**src/rtl/ov7670_pkg.sv**
```systemverilog
// Shared definitions for the OV7670 sensor emulator: FSM state encoding and
// the RGB565 colour-bar palette.
package ov7670_pkg;

  typedef logic [2:0] state_t;

  localparam state_t ST_IDLE   = 3'd0;
  localparam state_t ST_VSYNC  = 3'd1;
  localparam state_t ST_VBACK  = 3'd2;
  localparam state_t ST_ACTIVE = 3'd3;
  localparam state_t ST_VFRONT = 3'd4;

  localparam logic [15:0] BAR_WHITE   = 16'hFFFF;
  localparam logic [15:0] BAR_YELLOW  = 16'hFFE0;
  localparam logic [15:0] BAR_CYAN    = 16'h07FF;
  localparam logic [15:0] BAR_GREEN   = 16'h07E0;
  localparam logic [15:0] BAR_MAGENTA = 16'hF81F;
  localparam logic [15:0] BAR_RED     = 16'hF800;
  localparam logic [15:0] BAR_BLUE    = 16'h001F;
  localparam logic [15:0] BAR_BLACK   = 16'h0000;

  function automatic logic [15:0] bar_rgb(input logic [2:0] idx);
    case (idx)
      3'd0:    bar_rgb = BAR_WHITE;
      3'd1:    bar_rgb = BAR_YELLOW;
      3'd2:    bar_rgb = BAR_CYAN;
      3'd3:    bar_rgb = BAR_GREEN;
      3'd4:    bar_rgb = BAR_MAGENTA;
      3'd5:    bar_rgb = BAR_RED;
      3'd6:    bar_rgb = BAR_BLUE;
      default: bar_rgb = BAR_BLACK;
    endcase
  endfunction

endpackage

```
**src/rtl/ov7670_sensor_tx_if.sv**
```systemverilog
// Camera-side bus of the OV7670 emulator: frame request in, sync/data out.
interface ov7670_sensor_tx_if;
  logic       enable;
  logic       vsync;
  logic       href;
  logic [7:0] d;
  logic       frame_done;

  modport master (input enable, output vsync, output href, output d, output frame_done);
  modport slave  (output enable, input vsync, input href, input d, input frame_done);
endinterface

```
**src/rtl/ov7670_pattern_gen.sv**
```systemverilog
// Maps (column, line) to an RGB565 pixel. Colour bars when OV7670_TX_COLORBAR_EN
// is defined, otherwise the {line, column} counting pattern.
module ov7670_pattern_gen
  import ov7670_pkg::*;
#(
  parameter int H_ACTIVE = 640
) (
  input  logic [15:0] i_col,
  input  logic [7:0]  i_row,
  output logic [15:0] o_pix
);

`ifdef OV7670_TX_COLORBAR_EN
  localparam logic [15:0] BAR_W = 16'(H_ACTIVE / 8);

  logic [15:0] w_bar;
  logic [2:0]  w_idx;
  logic        w_unused;

  assign w_bar    = i_col / BAR_W;
  // Columns past the eighth bar (H_ACTIVE not a multiple of 8) stay on the last bar.
  assign w_idx    = (w_bar > 16'd7) ? 3'd7 : w_bar[2:0];
  assign o_pix    = bar_rgb(w_idx);
  assign w_unused = ^i_row;
`else
  logic w_unused;

  assign o_pix    = {i_row, i_col[7:0]};
  assign w_unused = ^i_col[15:8];
`endif

endmodule

```
**src/rtl/ov7670_sensor_tx.sv**
```systemverilog
// OV7670-style frame generator: vsync/href/d timing with all outputs registered.
// Pixel content selectable via OV7670_TX_COLORBAR_EN (see ov7670_pattern_gen).
module ov7670_sensor_tx
  import ov7670_pkg::*;
#(
  parameter int H_ACTIVE    = 640,
  parameter int H_BLANK     = 144,
  parameter int V_ACTIVE    = 480,
  parameter int VSYNC_LINES = 3,
  parameter int V_BACK      = 17,
  parameter int V_FRONT     = 10
) (
  input logic                 pclk,
  input logic                 reset,
  ov7670_sensor_tx_if.master  bus
);

  localparam int L    = 2 * H_ACTIVE + H_BLANK;
  localparam int HW   = $clog2(L);
  localparam int VMAX = (V_ACTIVE > V_BACK) ?
                        ((V_ACTIVE > VSYNC_LINES) ? ((V_ACTIVE > V_FRONT) ? V_ACTIVE : V_FRONT)
                                                  : ((VSYNC_LINES > V_FRONT) ? VSYNC_LINES : V_FRONT))
                      : ((V_BACK > VSYNC_LINES) ? ((V_BACK > V_FRONT) ? V_BACK : V_FRONT)
                                                : ((VSYNC_LINES > V_FRONT) ? VSYNC_LINES : V_FRONT));
  localparam int LW   = ($clog2(VMAX + 1) > 8) ? $clog2(VMAX + 1) : 8;

  localparam logic [HW-1:0] H_LAST    = HW'(L - 1);
  localparam logic [HW-1:0] H_ACT_END = HW'(2 * H_ACTIVE);
  localparam logic [LW-1:0] VS_LAST   = LW'(VSYNC_LINES - 1);
  localparam logic [LW-1:0] VB_LAST   = LW'(V_BACK - 1);
  localparam logic [LW-1:0] VA_LAST   = LW'(V_ACTIVE - 1);
  localparam logic [LW-1:0] VF_LAST   = LW'(V_FRONT - 1);

  state_t        r_state, w_state_next;
  logic [HW-1:0] r_h, w_h_next;
  logic [LW-1:0] r_l, w_l_next, w_l_last;
  logic          r_vsync, r_href, r_frame_done;
  logic [7:0]    r_d;
  logic          w_href_next;
  logic [15:0]   w_pix;
  logic [15:0]   w_col;

  always_comb begin
    w_state_next = r_state;
    w_h_next     = r_h;
    w_l_next     = r_l;
    case (r_state)
      ST_VSYNC:  w_l_last = VS_LAST;
      ST_VBACK:  w_l_last = VB_LAST;
      ST_ACTIVE: w_l_last = VA_LAST;
      default:   w_l_last = VF_LAST;
    endcase

    if (r_state == ST_IDLE) begin
      if (bus.enable) begin
        w_state_next = ST_VSYNC;
        w_h_next     = '0;
        w_l_next     = '0;
      end
    end else if (r_h != H_LAST) begin
      w_h_next = r_h + 1'b1;
    end else begin
      w_h_next = '0;
      if (r_l != w_l_last) begin
        w_l_next = r_l + 1'b1;
      end else begin
        w_l_next = '0;
        case (r_state)
          ST_VSYNC:  w_state_next = ST_VBACK;
          ST_VBACK:  w_state_next = ST_ACTIVE;
          ST_ACTIVE: w_state_next = ST_VFRONT;
          // enable is only honoured here and in IDLE; back-to-back frames have no gap.
          ST_VFRONT: w_state_next = bus.enable ? ST_VSYNC : ST_IDLE;
          default:   w_state_next = ST_IDLE;
        endcase
      end
    end
  end

  assign w_href_next = (w_state_next == ST_ACTIVE) && (w_h_next < H_ACT_END);
  assign w_col       = 16'(w_h_next >> 1);

  ov7670_pattern_gen #(.H_ACTIVE(H_ACTIVE)) u_pattern (
    .i_col (w_col),
    .i_row (w_l_next[7:0]),
    .o_pix (w_pix)
  );

  always_ff @(posedge pclk) begin
    if (reset) begin
      r_state      <= ST_IDLE;
      r_h          <= '0;
      r_l          <= '0;
      r_vsync      <= 1'b0;
      r_href       <= 1'b0;
      r_d          <= 8'h00;
      r_frame_done <= 1'b0;
    end else begin
      r_state      <= w_state_next;
      r_h          <= w_h_next;
      r_l          <= w_l_next;
      r_vsync      <= (w_state_next == ST_VSYNC);
      r_href       <= w_href_next;
      r_d          <= w_href_next ? (w_h_next[0] ? w_pix[7:0] : w_pix[15:8]) : 8'h00;
      r_frame_done <= (w_state_next == ST_VFRONT) && (w_h_next == H_LAST) && (w_l_next == VF_LAST);
    end
  end

  assign bus.vsync      = r_vsync;
  assign bus.href       = r_href;
  assign bus.d          = r_d;
  assign bus.frame_done = r_frame_done;

endmodule

```
**src/flat_wrapper.sv**
```systemverilog
// flat-port wrapper written by rule: the top's interface ports become plain ports
module ov7670_sensor_tx_flat import ov7670_pkg::*;
#(
  parameter int H_ACTIVE    = 640,
  parameter int H_BLANK     = 144,
  parameter int V_ACTIVE    = 480,
  parameter int VSYNC_LINES = 3,
  parameter int V_BACK      = 17,
  parameter int V_FRONT     = 10
)
  (pclk, reset, bus_enable, bus_vsync, bus_href, bus_d, bus_frame_done);
  ov7670_sensor_tx_if bus_i ();
  input logic pclk;
  input logic reset;
  input wire logic [$bits(bus_i.enable)-1:0] bus_enable;
  output wire logic [$bits(bus_i.vsync)-1:0] bus_vsync;
  output wire logic [$bits(bus_i.href)-1:0] bus_href;
  output wire logic [$bits(bus_i.d)-1:0] bus_d;
  output wire logic [$bits(bus_i.frame_done)-1:0] bus_frame_done;
  assign bus_i.enable = bus_enable;
  assign bus_vsync = bus_i.vsync;
  assign bus_href = bus_i.href;
  assign bus_d = bus_i.d;
  assign bus_frame_done = bus_i.frame_done;
  ov7670_sensor_tx #(.H_ACTIVE(H_ACTIVE), .H_BLANK(H_BLANK), .V_ACTIVE(V_ACTIVE), .VSYNC_LINES(VSYNC_LINES), .V_BACK(V_BACK), .V_FRONT(V_FRONT)) u_core (.pclk(pclk), .reset(reset), .bus(bus_i));
endmodule
```
**config.mk**
```make
export PLATFORM = ihp-sg13g2
export DESIGN_NAME = ov7670_sensor_tx_flat
export DESIGN_NICKNAME = d
export VERILOG_FILES = /design/src/rtl/ov7670_pkg.sv /design/src/rtl/ov7670_sensor_tx_if.sv /design/src/rtl/ov7670_pattern_gen.sv /design/src/rtl/ov7670_sensor_tx.sv /design/src/flat_wrapper.sv
export SDC_FILE = /design/constraint.sdc
export NUM_CORES = 1
export LEC_CHECK = 0
export ABC_AREA = 1
export BUFFER_PORTS_ARGS = -buffer_cell sg13g2_buf_4
export CELL_PAD_IN_SITES_DETAIL_PLACEMENT = 0
export CELL_PAD_IN_SITES_GLOBAL_PLACEMENT = 1
export CORE_AREA = 18 18 107 110
export CTS_BUF_LIST = sg13g2_buf_4
export CTS_CLUSTER_DIAMETER = 150
export DETAILED_ROUTE_END_ITERATION = 12
export DIE_AREA = 0 0 125 128
export PLACE_DENSITY = 0.81
export SLEW_MARGIN = 0
export SYNTH_ARGS = -nofsm -noshare
export SYNTH_HDL_FRONTEND = slang
export SYNTH_SLANG_ARGS = --single-unit
```
**constraint.sdc**
```tcl
create_clock -name pclk -period 3.2 [get_ports pclk]
set_clock_uncertainty 0.2 [all_clocks]
set_input_delay 0.32 -clock pclk [delete_from_list [all_inputs] [get_ports pclk]]
set_output_delay 0.32 -clock pclk [all_outputs]
set_load 0.05 [all_outputs]
```
==> impl_table.tex <==
\begin{tabular}{lr}
\hline
Metric & Value \\
\hline
\multicolumn{2}{l}{\textbf{Run status}} \\
\quad Result of the run & finished clean \\
\multicolumn{2}{l}{\textbf{Final layout}} \\
\quad Final net count & 365 \\
\quad Total inserted antenna cells & 0 \\
\quad Area of the multi-input gates & 1932 µm² \\
\quad Finished layout cell area & 4422 µm² \\
\quad Fill cell count & 482 \\
\quad Flip-flop and latch area & 1666 µm² \\
\quad Synth-to-Final Area Change & 16.05\% \\
\quad Share of cells above drive strength 1 & 0.1120 \\
\multicolumn{2}{l}{\textbf{CTS}} \\
\quad TritonCTS sink count & 34 \\
\quad Clock tree from TritonCTS & done \\
\quad Clock transition at the register clock pins on the worst setup and hold paths after CTS & 0.04 ns \\
\quad H-tree level count & 3 \\
\quad Post-CTS Setup Bufs & 0 \\
\quad Clock insertion delay at the later pin of the skew report & 0.23 ns \\
\quad Longest Clk Path Bufs & 2 \\
\quad CTS buffer count & 9 \\
\quad Root Buffer & buf\_4 \\
\quad Hold buffer count at cts & 0 \\
\quad Gates resized, CTS repair & 0 \\
\multicolumn{2}{l}{\textbf{Detailed routing}} \\
\quad Metal4 wire length & 191 µm \\
\quad Metal3 Wirelength & 3005 µm \\
\quad Via total after detailed routing & 1960 \\
\quad Antenna Violating Nets Remaining & 0 \\
\quad Via count normalized by instance count & 5.355 \\
\quad DR top layer & Metal4 \\
\quad Detailed Route Iter0 Violations & 112 \\
\quad Number of remaining DRC errors & 0 \\
\quad Wirelength, routed & 7463 µm \\
\quad DRT Metal2 WL & 4266 µm \\
\quad Wire per inst & 20.39 µm \\
\quad Detailed-router iteration count before antenna repair & 4 \\
\multicolumn{2}{l}{\textbf{Critical path}} \\
\quad Category of the critical setup timing path & reg -> reg \\
\quad Critical path peak fanout & 8 \\
\quad Slowest stage cell on the critical path & dfrbpq\_1 \\
\quad Required time at the endpoint of the critical path & 3.09 ns \\
\quad Maximum cell stage delay along the critical path & 0.22 ns \\
\quad Arrival time reported for the critical path endpoint & 1.97 ns \\
\quad Number of buffers and inverters on the critical path & 2 \\
\quad Cell class contributing the biggest share of worst-path delay & simple AND/OR/NAND/NOR gates \\
\quad Critical path cell sequence & nor2\_1, nand2\_1, buf\_1, inv\_1, nor2\_1, nand2\_1, nand2\_1, nand2b\_1, a21oi\_1, nor2\_1, nand2\_2, a21oi\_1 \\
\quad Worst r2r src & u\_core.r\_state[0] \\
\quad Worst setup startpoint & u\_core.r\_state[0] \\
\quad Nature of the critical path startpoint & flop \\
\quad Type of destination of the critical path & flop \\
\multicolumn{2}{l}{\textbf{Hold path}} \\
\quad Min-Delay Startpoint & reset \\
\quad Hold crit path type & in -> reg \\
\multicolumn{2}{l}{\textbf{Timing}} \\
\quad Time the worst path needs with I/O delays and setup & 2.085 ns \\
\quad Worst Hold Margin & 0.1526 ns \\
\quad Number of hold violations in the final report & 0 \\
\quad Total negative slack & 0 ns \\
\quad Number of slew-limit violations in the final report & 0 \\
\quad Highest clock rate & 479.6 MHz \\
\quad Portion of the clock cycle consumed by the worst path in the final layout & 0.6516 \\
\quad Worst-margin pin slew & 0.2849 ns \\
\quad Post-layout worst setup margin & 1.115 ns \\
\quad Max-fanout violation count & 0 \\
\quad Worst relative slew slack & 0.8864 \\
\quad Setup repair after global routing missed its margin & false \\
\quad Number of failing setup endpoints in the final timing report & 0 \\
\multicolumn{2}{l}{\textbf{Place}} \\
\quad Estimated wirelength of the detail-placed design & 5984 µm \\
\quad Number of port buffers & 13 \\
\quad GPL Wtd Cong & 0.4481 \\
\quad Post-Place Setup Slack & 1.134 ns \\
\quad Instance area at placement & 4258 µm² \\
\multicolumn{2}{l}{\textbf{GRT}} \\
\quad Pin count of the biggest net entering global routing & 9 \\
\quad Congestion Overflow GR & 0 \\
\quad Vias in the first global route & 1988 \\
\quad Wire length of the first global-routing pass & 12180 µm \\
\quad Initial antenna violation count & 0 \\
\quad Total global-route track usage & 0.06993 \\
\multicolumn{2}{l}{\textbf{Floorplan}} \\
\quad Tapcell Cnt & 0 \\
\quad Die X & 125 µm \\
\quad Area of the die & 16000 µm² \\
\quad Count of standard-cell rows & 24 \\
\quad Core outline area & 8012 µm² \\
\quad Top-Level Pins & 14 \\
\quad Die height & 128 µm \\
\quad Starting Density & 0.4755 \\
\multicolumn{2}{l}{\textbf{Power}} \\
\quad Power consumption & 0.0008448 W \\
\quad Leakage & 234.3 nW \\
\quad Highest ir drop seen on vdd & 2.512 mV \\
\quad Power density relative to cell area & 191.1 nW/µm² \\
\multicolumn{2}{l}{\textbf{Synthesis}} \\
\quad Share of synthesized area occupied by flip-flops and latches & 0.4371 \\
\quad Flip-flop and latch count after synthesis & 34 \\
\quad Number of instances in the synthesized netlist & 302 \\
\quad Total standard cell area after synthesis & 3810 µm² \\
\quad Syn avg cell area & 12.62 µm² \\
\quad Number of library cell types mapped by synthesis & 25 \\
\quad Synth warn & 1 \\
\multicolumn{2}{l}{\textbf{Job}} \\
\quad Max-cap violations & 0 \\
\hline
\end{tabular}
==> per-layer routing <==
metal | vias to the layer above | GRT usage
Metal1 | 1066 | -
Metal2 | 863 | 0.1881
Metal3 | 31 | 0.1037
Metal4 | 0 | 0
Metal5 | - | 0
==> path summary, 6_finish.rpt <==
check / endpoint / slack (ns) / cells past startpoint
hold reg to reg: u_core.r_h[1] / 0.17 / 2
setup / recovery: u_core.bus.d[0] / 1.11 / 12
hold / removal: u_core.r_h[1] / 0.15 / 4
setup reg to reg: u_core.bus.d[0] / 1.11 / 12
==> logic make-up after synthesis <==
group,synth area share
and+or+nand+nor,0.4405
buffers and inverters,0.05381
DFF,0.4371
AOI/OAI and AO/OA,0.05143
xor gates and xnor gates,0.01524
other,0.001905
==> state kept, by name, summed over array words and instances, names as in the netlist <==
register / flops
u_core.r_l: 9
u_core.bus.vsync: 1
u_core.bus.d: 8
u_core.bus.href: 1
u_core.r_h: 11
u_core.r_state: 3
u_core.bus.frame_done: 1
==> cell usage after synthesis <==
library cell,number,area share
nand2_1,86,0.16
nor2_1,57,0.11
dfrbpq_1,34,0.44
inv_1,30,0.043
nand3_1,27,0.064
a21oi_1,17,0.040
nor2b_1,7,0.017
nand2_2,6,0.017
nor3_1,6,0.014
nor2_2,5,0.014
nand2b_1,3,0.0071
nand4_1,3,0.0086
nor3_2,3,0.013
o21ai_1,3,0.0071
xnor2_1,3,0.011
buf_1,2,0.0038
nor2b_2,2,0.0067
a21oi_2,1,0.0038
and3_1,1,0.0033
buf_2,1,0.0024
inv_2,1,0.0019
inv_4,1,0.0029
nor4_1,1,0.0029
tiehi,1,0.0019
xor2_1,1,0.0038
==> stage by stage <==
stage / utilization / cells
floorplan: - / 335
global placement: 0.5315 / 351
detailed placement: 0.5315 / 351
CTS: 0.5519 / 366
global route: 0.5519 / 366
finish: 0.5519 / 366
==> area by class of cell <==
cell class	count	share of cell area
Clock buffer	9	0.02954
Sequential cell	34	0.3767
Inverter	32	0.04103
Tie cell	34	0.05581
Multi-Input combinational cell	232	0.4370
Clock inverter	6	0.007386
Timing Repair Buffer	19	0.05252
==> report_power, final <==
part	internal (W)	switching, W
logic	0.0000121	0.0000367
clock network	0.000109	0.000108
registers	0.000578	0.00000175
total	0.000698	0.000146
==> layout by cell type (no fill, tap or decap) <==
master | synthesis | routed
a21oi_1 | 17 | 17
inv_2 | 1 | 1
inv_4 | 1 | 1
nor2_2 | 5 | 5
buf_1 | 2 | 6
xnor2_1 | 3 | 3
a21oi_2 | 1 | 1
nor3_2 | 3 | 3
nand2_1 | 86 | 86
nand2_2 | 6 | 6
o21ai_1 | 3 | 3
and3_1 | 1 | 1
xor2_1 | 1 | 1
nor2b_2 | 2 | 2
inv_1 | 30 | 36
tiehi | 1 | 34
nor2_1 | 57 | 57
nor3_1 | 6 | 6
nor2b_1 | 7 | 7
dfrbpq_1 | 34 | 34
nor4_1 | 1 | 1
nand3_1 | 27 | 27
nand4_1 | 3 | 3
buf_4 | 0 | 22
nand2b_1 | 3 | 3
==> worst register-to-register path: cells and delay by family, from the launching register on <==
kind | cells | stage delay, ns
flops | 1 | 0.22
buf+inv | 2 | 0.32
simple gates | 8 | 0.96
compound gates | 2 | 0.25
(Power assumes the default switching activity.)
